==> src/rtl/tray_height_driver_if.sv <==
// Move-command channel for tray_height_driver: valid/ready handshake carrying the
// target height, plus an abort strobe for the move in progress.
interface tray_height_driver_if;
  logic        cmd_valid;
  logic        cmd_ready;
  logic [31:0] cmd_target;
  logic        abort;

  modport master (output cmd_valid, output cmd_target, output abort, input cmd_ready);
  modport slave  (input cmd_valid, input cmd_target, input abort, output cmd_ready);
endinterface

==> src/rtl/tray_height_driver.sv <==
// Ramps the tray height toward a commanded, clamped target by STEP per clock; one command at a time.
// Latency: first step one edge after accept, ceil(D/STEP) edges per move. Backpressure: cmd_ready only in IDLE.
// Optional macro TRAY_SETTLE_EN adds a SETTLE hold of SETTLE_CYCLES after arrival.
module tray_height_driver #(
  parameter logic [31:0] STEP          = 32'd1,
  parameter logic [31:0] MAX_HEIGHT    = 32'h0000_FFFF,
  parameter int unsigned SETTLE_CYCLES = 4
) (
  input  logic                 clk,
  input  logic                 rst_n,
  tray_height_driver_if.slave  cmd,
  output logic [31:0]          tray_height,
  output logic [7:0]           tray_station,
  output logic                 busy,
  output logic                 done,
  output logic                 aborted
);

  typedef enum logic [1:0] {
    ST_IDLE   = 2'd0,
    ST_UP     = 2'd1,
`ifdef TRAY_SETTLE_EN
    ST_SETTLE = 2'd3,
`endif
    ST_DOWN   = 2'd2
  } state_t;

  localparam logic [7:0] STN_ZERO   = 8'h00;
  localparam logic [7:0] STN_STABLE = 8'h01;
  localparam logic [7:0] STN_UP     = 8'h02;
  localparam logic [7:0] STN_DOWN   = 8'h03;

  if (STEP == 32'd0 || SETTLE_CYCLES > 65535) begin : g_param_check
    $error("tray_height_driver: STEP must be >= 1 and SETTLE_CYCLES <= 65535");
  end

  state_t      r_state;
  logic [31:0] r_height;
  logic [31:0] r_target;
  logic        r_done;
  logic        r_aborted;
  logic        r_ready;
  logic        r_busy;
  logic [7:0]  r_station;

  state_t      w_nxt_state;
  logic [31:0] w_nxt_height;
  logic [31:0] w_nxt_target;
  logic        w_nxt_done;
  logic        w_nxt_aborted;
  logic [31:0] w_clamped;
  logic [31:0] w_up_gap;
  logic [31:0] w_dn_gap;

`ifdef TRAY_SETTLE_EN
  localparam logic [15:0] SETTLE_LOAD = (SETTLE_CYCLES <= 1) ? 16'd0 : 16'(SETTLE_CYCLES - 1);
  logic [15:0] r_settle_cnt;
  logic [15:0] w_nxt_settle_cnt;
`endif

  // Station is decoded from the state/height being registered, so it lines up with them.
  function automatic logic [7:0] station_of(input state_t s, input logic [31:0] h);
    if (s == ST_UP)        return STN_UP;
    else if (s == ST_DOWN) return STN_DOWN;
    else if (h == 32'd0)   return STN_ZERO;
    else                   return STN_STABLE;
  endfunction

  assign w_clamped = (cmd.cmd_target > MAX_HEIGHT) ? MAX_HEIGHT : cmd.cmd_target;
  assign w_up_gap  = r_target - r_height;
  assign w_dn_gap  = r_height - r_target;

  always_comb begin
    w_nxt_state   = r_state;
    w_nxt_height  = r_height;
    w_nxt_target  = r_target;
    w_nxt_done    = 1'b0;
    w_nxt_aborted = 1'b0;
`ifdef TRAY_SETTLE_EN
    w_nxt_settle_cnt = r_settle_cnt;
`endif
    case (r_state)
      ST_IDLE: begin
        if (cmd.cmd_valid && r_ready) begin
          w_nxt_target = w_clamped;
          if (w_clamped > r_height)      w_nxt_state = ST_UP;
          else if (w_clamped < r_height) w_nxt_state = ST_DOWN;
          else                           w_nxt_done  = 1'b1;
        end
      end
      ST_UP, ST_DOWN: begin
        if (cmd.abort) begin
          w_nxt_state   = ST_IDLE;
          w_nxt_aborted = 1'b1;
        end else if (((r_state == ST_UP) ? w_up_gap : w_dn_gap) <= STEP) begin
          // Snap to the target rather than overshoot, so height never wraps.
          w_nxt_height = r_target;
`ifdef TRAY_SETTLE_EN
          w_nxt_state      = ST_SETTLE;
          w_nxt_settle_cnt = SETTLE_LOAD;
`else
          w_nxt_state = ST_IDLE;
          w_nxt_done  = 1'b1;
`endif
        end else if (r_state == ST_UP) begin
          w_nxt_height = r_height + STEP;
        end else begin
          w_nxt_height = r_height - STEP;
        end
      end
`ifdef TRAY_SETTLE_EN
      ST_SETTLE: begin
        if (cmd.abort) begin
          w_nxt_state   = ST_IDLE;
          w_nxt_aborted = 1'b1;
        end else if (r_settle_cnt == 16'd0) begin
          w_nxt_state = ST_IDLE;
          w_nxt_done  = 1'b1;
        end else begin
          w_nxt_settle_cnt = r_settle_cnt - 16'd1;
        end
      end
`endif
      default: w_nxt_state = ST_IDLE;
    endcase
  end

  always_ff @(posedge clk or negedge rst_n) begin
    if (!rst_n) begin
      r_state   <= ST_IDLE;
      r_height  <= 32'd0;
      r_target  <= 32'd0;
      r_done    <= 1'b0;
      r_aborted <= 1'b0;
      r_ready   <= 1'b1;
      r_busy    <= 1'b0;
      r_station <= STN_ZERO;
`ifdef TRAY_SETTLE_EN
      r_settle_cnt <= 16'd0;
`endif
    end else begin
      r_state   <= w_nxt_state;
      r_height  <= w_nxt_height;
      r_target  <= w_nxt_target;
      r_done    <= w_nxt_done;
      r_aborted <= w_nxt_aborted;
      r_ready   <= (w_nxt_state == ST_IDLE);
      r_busy    <= (w_nxt_state != ST_IDLE);
      r_station <= station_of(w_nxt_state, w_nxt_height);
`ifdef TRAY_SETTLE_EN
      r_settle_cnt <= w_nxt_settle_cnt;
`endif
    end
  end

  assign cmd.cmd_ready = r_ready;
  assign tray_height   = r_height;
  assign tray_station  = r_station;
  assign busy          = r_busy;
  assign done          = r_done;
  assign aborted       = r_aborted;

endmodule

==> src/flat_wrapper.sv <==
// flat-port wrapper written by rule: the top's interface ports become plain ports
module tray_height_driver_flat 
#(
  parameter logic [31:0] STEP          = 32'd1,
  parameter logic [31:0] MAX_HEIGHT    = 32'h0000_FFFF,
  parameter int unsigned SETTLE_CYCLES = 4
)
  (clk, rst_n, tray_height, tray_station, busy, done, aborted, cmd_cmd_valid, cmd_cmd_target, cmd_abort, cmd_cmd_ready);
  tray_height_driver_if cmd_i ();
  input  logic clk;
  input  logic rst_n;
  output logic [31:0] tray_height;
  output logic [7:0] tray_station;
  output logic busy;
  output logic done;
  output logic aborted;
  input wire logic [$bits(cmd_i.cmd_valid)-1:0] cmd_cmd_valid;
  input wire logic [$bits(cmd_i.cmd_target)-1:0] cmd_cmd_target;
  input wire logic [$bits(cmd_i.abort)-1:0] cmd_abort;
  output wire logic [$bits(cmd_i.cmd_ready)-1:0] cmd_cmd_ready;
  assign cmd_i.cmd_valid = cmd_cmd_valid;
  assign cmd_i.cmd_target = cmd_cmd_target;
  assign cmd_i.abort = cmd_abort;
  assign cmd_cmd_ready = cmd_i.cmd_ready;
  tray_height_driver #(.STEP(STEP), .MAX_HEIGHT(MAX_HEIGHT), .SETTLE_CYCLES(SETTLE_CYCLES)) u_core (.clk(clk), .rst_n(rst_n), .cmd(cmd_i), .tray_height(tray_height), .tray_station(tray_station), .busy(busy), .done(done), .aborted(aborted));
endmodule
==> config.mk <==
export PLATFORM = asap7
export DESIGN_NAME = tray_height_driver_flat
export DESIGN_NICKNAME = d
export VERILOG_FILES = /design/src/rtl/tray_height_driver_if.sv /design/src/rtl/tray_height_driver.sv /design/src/flat_wrapper.sv
export SDC_FILE = /design/constraint.sdc
export NUM_CORES = 1
export LEC_CHECK = 0
export ABC_AREA = 1
export ABC_CLOCK_PERIOD_IN_PS = 403
export BUFFER_PORTS_ARGS = -buffer_cell BUFx2_ASAP7_75t_R
export CAP_MARGIN = 20
export CORE_ASPECT_RATIO = 0.5
export CORE_MARGIN = 1.2
export CORE_UTILIZATION = 40
export CORNER = BC
export CTS_BUF_LIST = BUFx2_ASAP7_75t_R
export CTS_CLUSTER_DIAMETER = 20
export DETAILED_ROUTE_END_ITERATION = 16
export MAX_ROUTING_LAYER = M5
export PLACE_DENSITY = 0.71
export SLEW_MARGIN = 15
export SYNTH_ARGS = -nofsm -noshare
export SYNTH_HDL_FRONTEND = slang
export SYNTH_SLANG_ARGS = --single-unit
==> constraint.sdc <==
# times in ps, capacitances in fF
create_clock -name clk -period 403 [get_ports clk]
set_input_delay 40.3 -clock clk [delete_from_list [all_inputs] [get_ports clk]]
set_output_delay 40.3 -clock clk [all_outputs]
set_load 1 [all_outputs]
==> results_dict.tcl, run 1 <==
set metrics [dict create \
    overflow 0 \
    grt_max_degree 41 \
    dpl.cell_count 1800 \
    clock-sinks 55 \
    fin_area_um2 182 \
    clkLatencyLatePin_ps 52 \
    crit_path_max_incr_delay_ps 65 \
    power_frac_clock 0.018 \
    clockBufferDepth 2 \
    wl_per_cell_um 2.26 \
    core_um2 375 \
    syn_area_um2 155 \
    yosys_warnings 1 \
    setup_viol 1 \
    r2r_slack_ps -25 \
    die_area_um2 493 \
    peakVddDrop_mv 6.82 \
    holdCritPathClass "in2reg" \
    finalCritPeriodShare 1.06 \
    path_common_cell "NAND2x1" \
    p_leak_nw 118 \
    slew_headroom 0.417 \
    syn_area_per_cell_um2 0.110 \
    cp_max_fo 7 \
    internal_power_mw 2.52 \
    place_congestion 0.692 \
    dr.pass1.iters 4 \
    htree_num_levels 2 \
    setup_tns_ps -25.2 \
    cp_slowest_cell "DFFASRHQNx1" \
    grt_pass1_wl_mm 6.25 \
    nNetsFinal 1731 \
    die_w_um 30.2 \
    routed_wl_mm 4.11 \
    postRouteAntennaNets 0 \
    insertedDiodeCount 0 \
    drc 0 \
    crit_path_cell_trace "BUFx3 -> XNOR2x2 -> BUFx3 -> NAND2x2 -> NOR2x1 -> NAND2x1 -> AOI21x1 -> OAI21x1 -> AOI21x1 -> OAI21x1 -> NAND2x1 -> NAND2x1 -> NOR2x1 -> NAND3x1 -> OAI21x1 -> BUFx3 -> OAI21x1 -> NOR2x1 -> NAND2x1 -> NOR2x1 -> NAND2x1 -> NOR3x1 -> AOI21x1" \
    portBuffers 73 \
    rsz0062_at_grt "yes" \
    row_count 50 \
    timing_hold_violations_final 0 \
    yosys-top-cells-area "DFFASRHQNx1, NOR2x1, NAND2x1" \
    vias_per_cell 7.04 \
    mostFrequentLayoutCells "NOR2x1, NAND2x1, BUFx3" \
    switchingPower_mw 3.02 \
    worstMarginPinSlew_ps 187 \
    crit_arrival_ps 463 \
    required_ps 438 \
    p_per_area_nw_per_um2 30500 \
    start_util 0.413 \
    die_h_um 16.3 \
    ys_seq_area_frac 0.135 \
    drt-initial-drc-count 132 \
    synthArstFlopShare 1.00 \
    status "complete, but fails checks" \
    utilization 0.485 \
    fmax_mhz 2340 \
    ios 80 \
    crit_path_start_kind "flop" \
    synth_ff_type "DFFASRHQNx1" \
    violations "negative setup slack" \
    ys_ff_latch 55 \
    fin_cells 1822 \
    grt.total_usage 0.131 \
    clock-root-buffer "BUFx2" \
    synth_cells 1405 \
    layout_setup_ws_ps -25.2 \
    synth_top_area_frac 0.135 \
    seqPwrFrac 0.082 \
    grt_pass1_vias 11400 \
    switching_share 0.545 \
    clock_skew_ps 7.78 \
    min_period_ps 428 \
    synth.distinct_cells 38 \
    endpoint_kind "flop" \
    critPathKind "reg2reg" \
    area_delta_synth_final_pct 17.5 \
    clkTransAtPathRegs_ps 45 \
    drive_gt1_frac 0.346 \
    cts_tree "done" \
    worst_hold_slack_ps 6.08 \
    maxCapViolations 0 \
    cts_buffers 5 \
    dpl-instance-area_um2 179 \
    yosysTopAreaCell "DFFASRHQNx1" \
    drv_slew 0 \
    vias 12800 \
    pwr-share-comb 0.900 \
    post-dp-hpwl_mm 3.61 \
    layout_commonest_cell "NOR2x1" \
]
[registers in the layout (all words and copies together) (netlist names)]
register              cells
u_core.cmd.cmd_ready      1
u_core.r_target          16
u_core.aborted            1
u_core.tray_height       32
u_core.r_state            2
u_core.done               1
u_core.tray_station       2
[final timing paths]
path	from	end	cells after the start
setup / recovery	u_core.r_target[2]	u_core.tray_station[0]	23
hold / removal	cmd_abort	u_core.aborted	3
setup reg to reg	u_core.r_target[2]	u_core.tray_station[0]	23
hold reg to reg	u_core.tray_height[30]	u_core.tray_height[30]	1
max in group asynchronous	rst_n	u_core.cmd.cmd_ready	2
min in group asynchronous	rst_n	u_core.r_target[2]	2
[layer usage]
layer / GRT usage / wire (µm)
M3: 0.187 / 1790
M7: - / 0
M6: - / 0
M2: 0.260 / 1670
M4: 0.0300 / 571
M5: 0.0123 / 78
[area by class of cell]
cell class / count / area [µm²]
Clock buffer: 5 / 0.365
Clock inverter: 3 / 0.481
Fill cell: 2019 / 193
Inverter: 185 / 8.57
Multi-Input combinational cell: 1101 / 120
Sequential cell: 55 / 20.8
Tap cell: 126 / 3.67
Tie cell: 61 / 2.67
Timing Repair Buffer: 286 / 24.9
[cells in the mapped netlist (18+ instances only)]
master and number:
XOR2x2 91, AOI21x1 131, NOR2x1 217, BUFx2 33, NOR3x1 19, BUFx3 18
NAND3x1 36, OA21x2 20, INVx1 164, XNOR2x2 24, DFFASRHQNx1 55, OAI21x1 121
AND2x2 82, NAND2x1 213, AO21x1 62
[power by group through the flow]
stage	sequential (mW)	combinational, mW	clock, mW
floorplan	0.412	3.88	0
global placement	0.455	4.85	0
detailed placement	0.457	4.88	0
CTS	0.450	4.92	0.103
global route	0.458	5.18	0.108
finish	0.452	4.99	0.102
[critical path: cells and delay by family (launching register included)]
kind            cells  cell delay [ps]
simple gates       12              155
xor+xnor            1               28
compound gates      7               91
buf+inv             3               62
flops               1               65
[metrics by stage]
stage / power (mW) / worst slack, ps
final: 5.55 / -25.2
after global placement: 5.31 / -5.52
after CTS: 5.47 / -14.5
after detailed placement: 5.33 / -7.86
after global routing: 5.75 / -34.1
after floorplan: 4.29 / 6.28
[logic make-up after synthesis]
kind of cell    after synthesis  synth area share
simple gates                626             0.393
compound gates              352             0.255
other cells                   2          0.000566
xor+xnor                    116             0.120
flops                        55             0.135
buf+inv                     247            0.0902
fa+ha+maj                     7           0.00594
[what timing repair did]
| action | in CTS | in global routing |
|---|---|---|
| setup buffers | 6 | 7 |
| endpoints found under the hold margin | 0 | 3 |
| resized for setup | 5 | 4 |
| pin swaps | 9 | 10 |
| endpoints found under the setup margin | 1 | 1 |
| hold buffers | 0 | 1 |
No activity file was read; power rests on OpenSTA's default activity.
==> inputs of run 2 (changes only) <==
--- a/config.mk
+++ b/config.mk
@@ -6,7 +6,7 @@
 export NUM_CORES = 1
 export LEC_CHECK = 0
 export ABC_AREA = 1
-export ABC_CLOCK_PERIOD_IN_PS = 403
+export ABC_CLOCK_PERIOD_IN_PS = 430
 export BUFFER_PORTS_ARGS = -buffer_cell BUFx2_ASAP7_75t_R
 export CAP_MARGIN = 20
 export CORE_ASPECT_RATIO = 0.5
@@ -17,7 +17,7 @@
 export CTS_CLUSTER_DIAMETER = 20
 export DETAILED_ROUTE_END_ITERATION = 16
 export MAX_ROUTING_LAYER = M5
-export PLACE_DENSITY = 0.71
+export PLACE_DENSITY = 0.69
 export SLEW_MARGIN = 15
 export SYNTH_ARGS = -nofsm -noshare
 export SYNTH_HDL_FRONTEND = slang
==> constraint.sdc (replaced) <==
# times in ps, capacitances in fF
create_clock -name clk -period 430 [get_ports clk]
set_input_delay 43 -clock clk [delete_from_list [all_inputs] [get_ports clk]]
set_output_delay 43 -clock clk [all_outputs]
set_load 1 [all_outputs]
==> run 2 against run 1 <==
  * The flow still finishes with violations (negative setup slack)
  * Hold slack lost 1.9 ps
  * Register-to-register slack gained 22 ps
  * Total power shrank 9.5%
  * Clock-buffer cell count is the same
  * Critical endpoint unchanged
  * Largest cell class unchanged
==> results_dict.tcl, run 2 (same netlist as run 1, synthesis figures left out) <==
set metrics [dict create \
    status "complete, but fails checks" \
    violations "negative setup slack" \
    ios 80 \
    p_leak_nw 113 \
    grt_pass1_wl_mm 6.08 \
    min_period_ps 433 \
    cp_max_fo 8 \
    finalCritPeriodShare 1.01 \
    clockBufferDepth 2 \
    fmax_mhz 2310 \
    core_um2 375 \
    crit_path_max_incr_delay_ps 64 \
    fin_total_pwr_mw 5.02 \
    cts_buffers 5 \
    place_congestion 0.683 \
    layout_commonest_cell "NOR2x1" \
    setup_viol 1 \
    rsz0062_at_grt "yes" \
    vias 12700 \
    htree_num_levels 2 \
    row_count 50 \
    dpl-instance-area_um2 170 \
    worst_hold_slack_ps 4.16 \
    insertedDiodeCount 0 \
    mostFrequentLayoutCells "NOR2x1, NAND2x1, INVx1" \
    fin_area_um2 178 \
    routed_wl_mm 4.10 \
    die_h_um 16.3 \
    drive_gt1_frac 0.329 \
    vias_per_cell 7.22 \
    drc 0 \
    r2r_slack_ps -3 \
    portBuffers 73 \
    die_w_um 30.2 \
    die_area_um2 493 \
    cp_slowest_cell "DFFASRHQNx1" \
    holdCritPathClass "in2async" \
    required_ps 465 \
    grt_pass1_vias 10800 \
    largest_reg_flops 32 \
    fin_cells 1764 \
    cts_tree "done" \
    grt_max_degree 33 \
    worstMarginPinSlew_ps 117 \
    maxCapViolations 0 \
    clock-root-buffer "BUFx2" \
    overflow 0 \
    endpoint_kind "flop" \
    crit_path_start_kind "flop" \
    postRouteAntennaNets 0 \
    crit_arrival_ps 468 \
    critPathKind "reg2reg" \
    grt.total_usage 0.129 \
    nNetsFinal 1673 \
    slew_headroom 0.634 \
    crit_path_cell_trace "XOR2x2 -> NOR2x2 -> AND2x2 -> INVx1 -> NOR2x1 -> NAND2x1 -> AOI21x1 -> NOR2x1 -> XOR2x2 -> NAND2x1 -> NOR2x1 -> NAND2x1 -> NOR3x1 -> AOI21x1 -> BUFx6f -> AOI21x1 -> NAND3x1 -> NOR2x1 -> NAND2x1 -> NOR3x1 -> AOI21x1" \
    dpl.cell_count 1700 \
    post-dp-hpwl_mm 3.55 \
    peakVddDrop_mv 5.72 \
    area_delta_synth_final_pct 14.8 \
    layout_setup_ws_ps -2.75 \
    clkLatencyLatePin_ps 52 \
    clock-sinks 55 \
    clock_skew_ps 7.10 \
    setup_tns_ps -2.75 \
    clkTransAtPathRegs_ps 46 \
    drv_slew 0 \
    start_util 0.413 \
    p_per_area_nw_per_um2 28300 \
    timing_hold_violations_final 0 \
    dr.pass1.iters 4 \
    drt-initial-drc-count 117 \
    wl_per_cell_um 2.32 \
]
run 2: cell types whose count changed in the layout (fill, tap and decap cells not counted):
cell / previous run / this run
BUFx3: 196 / 137
NOR2x1: 213 / 207
NOR2x2: 17 / 23
INVx1: 162 / 160
NAND2x1: 208 / 206
NAND2x2: 19 / 21
BUFx4f: 0 / 1
CKINVDCx6p67: 0 / 1
INVx2: 18 / 19
INVx3: 3 / 4
INVx5: 2 / 1
run 2: routing by layer:
metal / share of wire / global-route usage / wire, µm / vias up
M4: 0.12 / 0.0261 / 511 / 72
M6: 0 / - / 0 / 0
M7: 0 / - / 0 / -
M3: 0.43 / 0.176 / 1750 / 872
M2: 0.43 / 0.265 / 1760 / 6957
M5: 0.017 / 0.0121 / 70 / 0
M1: - / - / - / 4838
run 2: power breakdown:
group	total (mW)	leakage, nW	internal [mW]	switching [mW]
Sequential	0.430	6.31	0.313	0.117
Combinational	4.49	107	1.87	2.62
Clock	0.101	0.476	0.0237	0.0772
Total	5.02	113	2.21	2.81
run 2: worst paths after layout:
check | from | endpoint | depth (start not counted)
worst max-delay path | u_core.r_target[9] | u_core.tray_station[0] | 21
worst min-delay path | rst_n | u_core.r_target[2] | 2
worst max register to register | u_core.r_target[9] | u_core.tray_station[0] | 21
worst min register to register | u_core.tray_height[30] | u_core.tray_height[30] | 1
max in group asynchronous | rst_n | u_core.tray_height[28] | 3
min in group clk | cmd_abort | u_core.aborted | 3
run 2: area by class of cell:
cell class                 count  area (µm²)
timing repair buffer         228        19.8
clock inverter                 3       0.744
inverter                     185        8.60
fill                        2049         197
multi-input combinational   1101         121
tap                          126        3.67
sequential                    55        20.8
clock buffer                   5       0.365
tie                           61        2.67
run 2: timing repair:
item	in CTS	in global routing
setup endpoints to repair	1	1
resized for setup	8	16
pin swaps	15	50
endpoints found under the hold margin	13	0
hold buffers	1	0
setup buffers	12	43
run 2: stage by stage:
step / worst slack (ps) / utilization
global route: -11.8 / 0.474
global placement: 8.73 / 0.454
floorplan: 33.3 / -
finish: -2.75 / 0.474
CTS: 0.111 / 0.462
detailed placement: 6.17 / 0.454
run 2: worst max-delay path: cells and delay by family (launching register included):
family | cells | cell delay [ps]
xor gates and xnor gates | 2 | 63
AOI/OAI and AO/OA | 4 | 57
and+or+nand+nor | 13 | 191
buffers and inverters | 2 | 28
DFF | 1 | 64
==> inputs of run 3 (changes only) <==
--- a/config.mk
+++ b/config.mk
@@ -16,6 +16,7 @@
 export CTS_BUF_LIST = BUFx2_ASAP7_75t_R
 export CTS_CLUSTER_DIAMETER = 20
 export DETAILED_ROUTE_END_ITERATION = 16
+export HOLD_SLACK_MARGIN = 6.0
 export MAX_ROUTING_LAYER = M5
 export PLACE_DENSITY = 0.69
 export SLEW_MARGIN = 15
==> run 3 against run 2 <==
  * The flow still finishes with violations (negative setup slack)
  * Largest power group unchanged
  * Critical path depth grew 2
  * Critical path type unchanged
  * Clock power is essentially flat
  * First-iteration DRC count is 15% higher
  * Non-clock buffer count up 2
  * Global-route usage about the same
  * Sequential power barely moved
==> results_dict.tcl, run 3 (same netlist as run 1, synthesis figures left out) <==
set metrics [dict create \
    rsz0062_at_grt "yes" \
    routed_wl_mm 4.11 \
    mostFrequentLayoutCells "NOR2x1, NAND2x1, INVx1" \
    post-dp-hpwl_mm 3.55 \
    r2r-start "u_core.r_target[3]" \
    postRouteAntennaNets 0 \
    reg2regPathDepth 23 \
    maxCapViolations 0 \
    min_period_ps 433 \
    worstReg2RegEnd "u_core.tray_station[0]" \
    crit_path_start_kind "flop" \
    wl_m4_um 526 \
    clock_skew_ps 7.59 \
    crit_start "u_core.r_target[3]" \
    violations "negative setup slack" \
    clockBufferDepth 2 \
    crit_path_cell_trace "BUFx3 -> NAND2x1 -> AOI21x1 -> BUFx3 -> AOI21x1 -> BUFx3 -> AOI21x1 -> NAND2x1 -> AOI21x1 -> NOR2x1 -> INVx1 -> NAND3x1 -> NOR2x1 -> NAND2x1 -> NOR3x1 -> AOI21x1 -> BUFx6f -> AOI21x1 -> NAND3x1 -> NOR2x1 -> NAND2x1 -> NOR3x1 -> AOI21x1" \
    start_util 0.413 \
    critPathKind "reg2reg" \
    fmax_mhz 2310 \
    drc 0 \
    use_m2 0.266 \
    nNetsFinal 1675 \
    htree_num_levels 2 \
    timing_hold_violations_final 0 \
    utilization 0.474 \
    row_count 50 \
    required_ps 465 \
    finalCritPeriodShare 1.01 \
    crit_path_max_incr_delay_ps 62 \
    layout_setup_ws_ps -3.20 \
    crit_arrival_ps 468 \
    clkTransAtPathRegs_ps 47 \
    endpoint_kind "flop" \
    top_usage_layer "M2" \
    die_h_um 16.3 \
    die_w_um 30.2 \
    overflow 0 \
    portBuffers 73 \
    wl_m3_mm 1.75 \
    grtUsagem3 0.176 \
    setup_tns_ps -3.20 \
    r2r_slack_ps -3 \
    drv_slew 0 \
    area_delta_synth_final_pct 14.8 \
    wl_m2_mm 1.76 \
    wl_per_cell_um 2.32 \
    vias 12700 \
    clkLatencyLatePin_ps 53 \
    setup_viol 1 \
    largest_reg_flops 32 \
    grt_pass1_vias 10800 \
    worstMarginPinSlew_ps 120 \
    grt_pass1_wl_mm 6.09 \
    clock-sinks 55 \
    endpoint "u_core.tray_station[0]" \
    ios 80 \
    grt.total_usage 0.129 \
    cts_tree "done" \
    drive_gt1_frac 0.330 \
    p_leak_nw 113 \
    layout_commonest_cell "NOR2x1" \
    holdCritPathClass "in2reg" \
    dr.pass1.iters 4 \
    core_um2 375 \
    cp_slowest_cell "DFFASRHQNx1" \
    cpLargestDelayFamily "simple AND/OR/NAND/NOR gates" \
    cp_max_fo 8 \
    cp_num_cells 23 \
    fin_total_pwr_mw 5.02 \
    status "complete, but fails checks" \
    slew_headroom 0.624 \
    path_common_cell "AOI21x1" \
    multi_input_area_um2 121 \
    cp_num_buf_inv 5 \
    vias_per_cell 7.18 \
    insertedDiodeCount 0 \
    fillers 2052 \
    peakVddDrop_mv 5.79 \
    p_per_area_nw_per_um2 28200 \
    cts_buffers 5 \
    place_congestion 0.683 \
    grt_max_degree 33 \
    seq_area_um2 20.8 \
    use_m4 0.0260 \
    clock-root-buffer "BUFx2" \
    die_area_um2 493 \
    drt-initial-drc-count 134 \
]
-- run 3: stage by stage --
stage / worst slack [ps] / instances / cell area, µm² / hold slack, ps
2_1_floorplan: 33.3 / 1464 / 157 / 17.2
3_3_place_gp: 8.73 / 1700 / 170 / 51.0
3_5_place_dp: 6.17 / 1700 / 170 / 51.5
4_1_cts: 0.111 / 1724 / 173 / 11.1
5_1_grt: -11.8 / 1766 / 178 / 9.65
6_report: -3.20 / 1766 / 178 / 13.1
-- run 3: where the power goes --
part	switching, mW	internal [mW]	total [mW]
Clock	0.0773	0.0237	0.101
Combinational	2.61	1.87	4.48
Sequential	0.117	0.313	0.430
Total	2.81	2.21	5.02
-- run 3: final cells by class --
type / instances / area share
multi-input cells: 1101 / 0.680
well taps: 126 / 0.0207
flip-flops and latches: 55 / 0.117
repair buffers: 230 / 0.112
inverters: 185 / 0.0484
clock inverters: 3 / 0.00419
tie cells: 61 / 0.0150
clock buffers: 5 / 0.00205
-- run 3: worst register-to-register path, stage by stage, from the launching register on --
cell and delay, ps:
DFFASRHQNx1 62, BUFx3 23, NAND2x1 20, AOI21x1 20, BUFx3 21, AOI21x1 15, BUFx3 17, AOI21x1 8
NAND2x1 11, AOI21x1 9, NOR2x1 17, INVx1 12, NAND3x1 12, NOR2x1 10, NAND2x1 12, NOR3x1 18
AOI21x1 19, BUFx6f 20, AOI21x1 18, NAND3x1 18, NOR2x1 11, NAND2x1 14, NOR3x1 18, AOI21x1 13
-- run 3: layer usage --
layer / up-vias / part of all wire
M6: 0 / 0
M7: - / 0
M3: 849 / 0.43
M4: 72 / 0.13
M2: 6912 / 0.43
M5: 0 / 0.017
M1: 4842 / -
-- run 3: what timing repair did --
action                                  4_1_cts  5_1_grt
gates resized for setup                       8       16
hold buffers                                  4        0
endpoints found under the setup margin        1        1
hold endpoints to repair                     23        0
pin swaps                                    15       49
setup buffers                                12       42
-- run 3: worst min-delay path by stage --
stage | from | endpoint | cells after the start
after global placement | u_core.tray_height[30] | u_core.tray_height[30] | 1
final | cmd_cmd_target[8] | u_core.r_target[8] | 4
after CTS | cmd_cmd_target[8] | u_core.r_target[8] | 4
after detailed placement | u_core.tray_height[27] | u_core.tray_height[27] | 1
after floorplan | rst_n | u_core.cmd.cmd_ready | 0
after global routing | cmd_cmd_target[8] | u_core.r_target[8] | 4
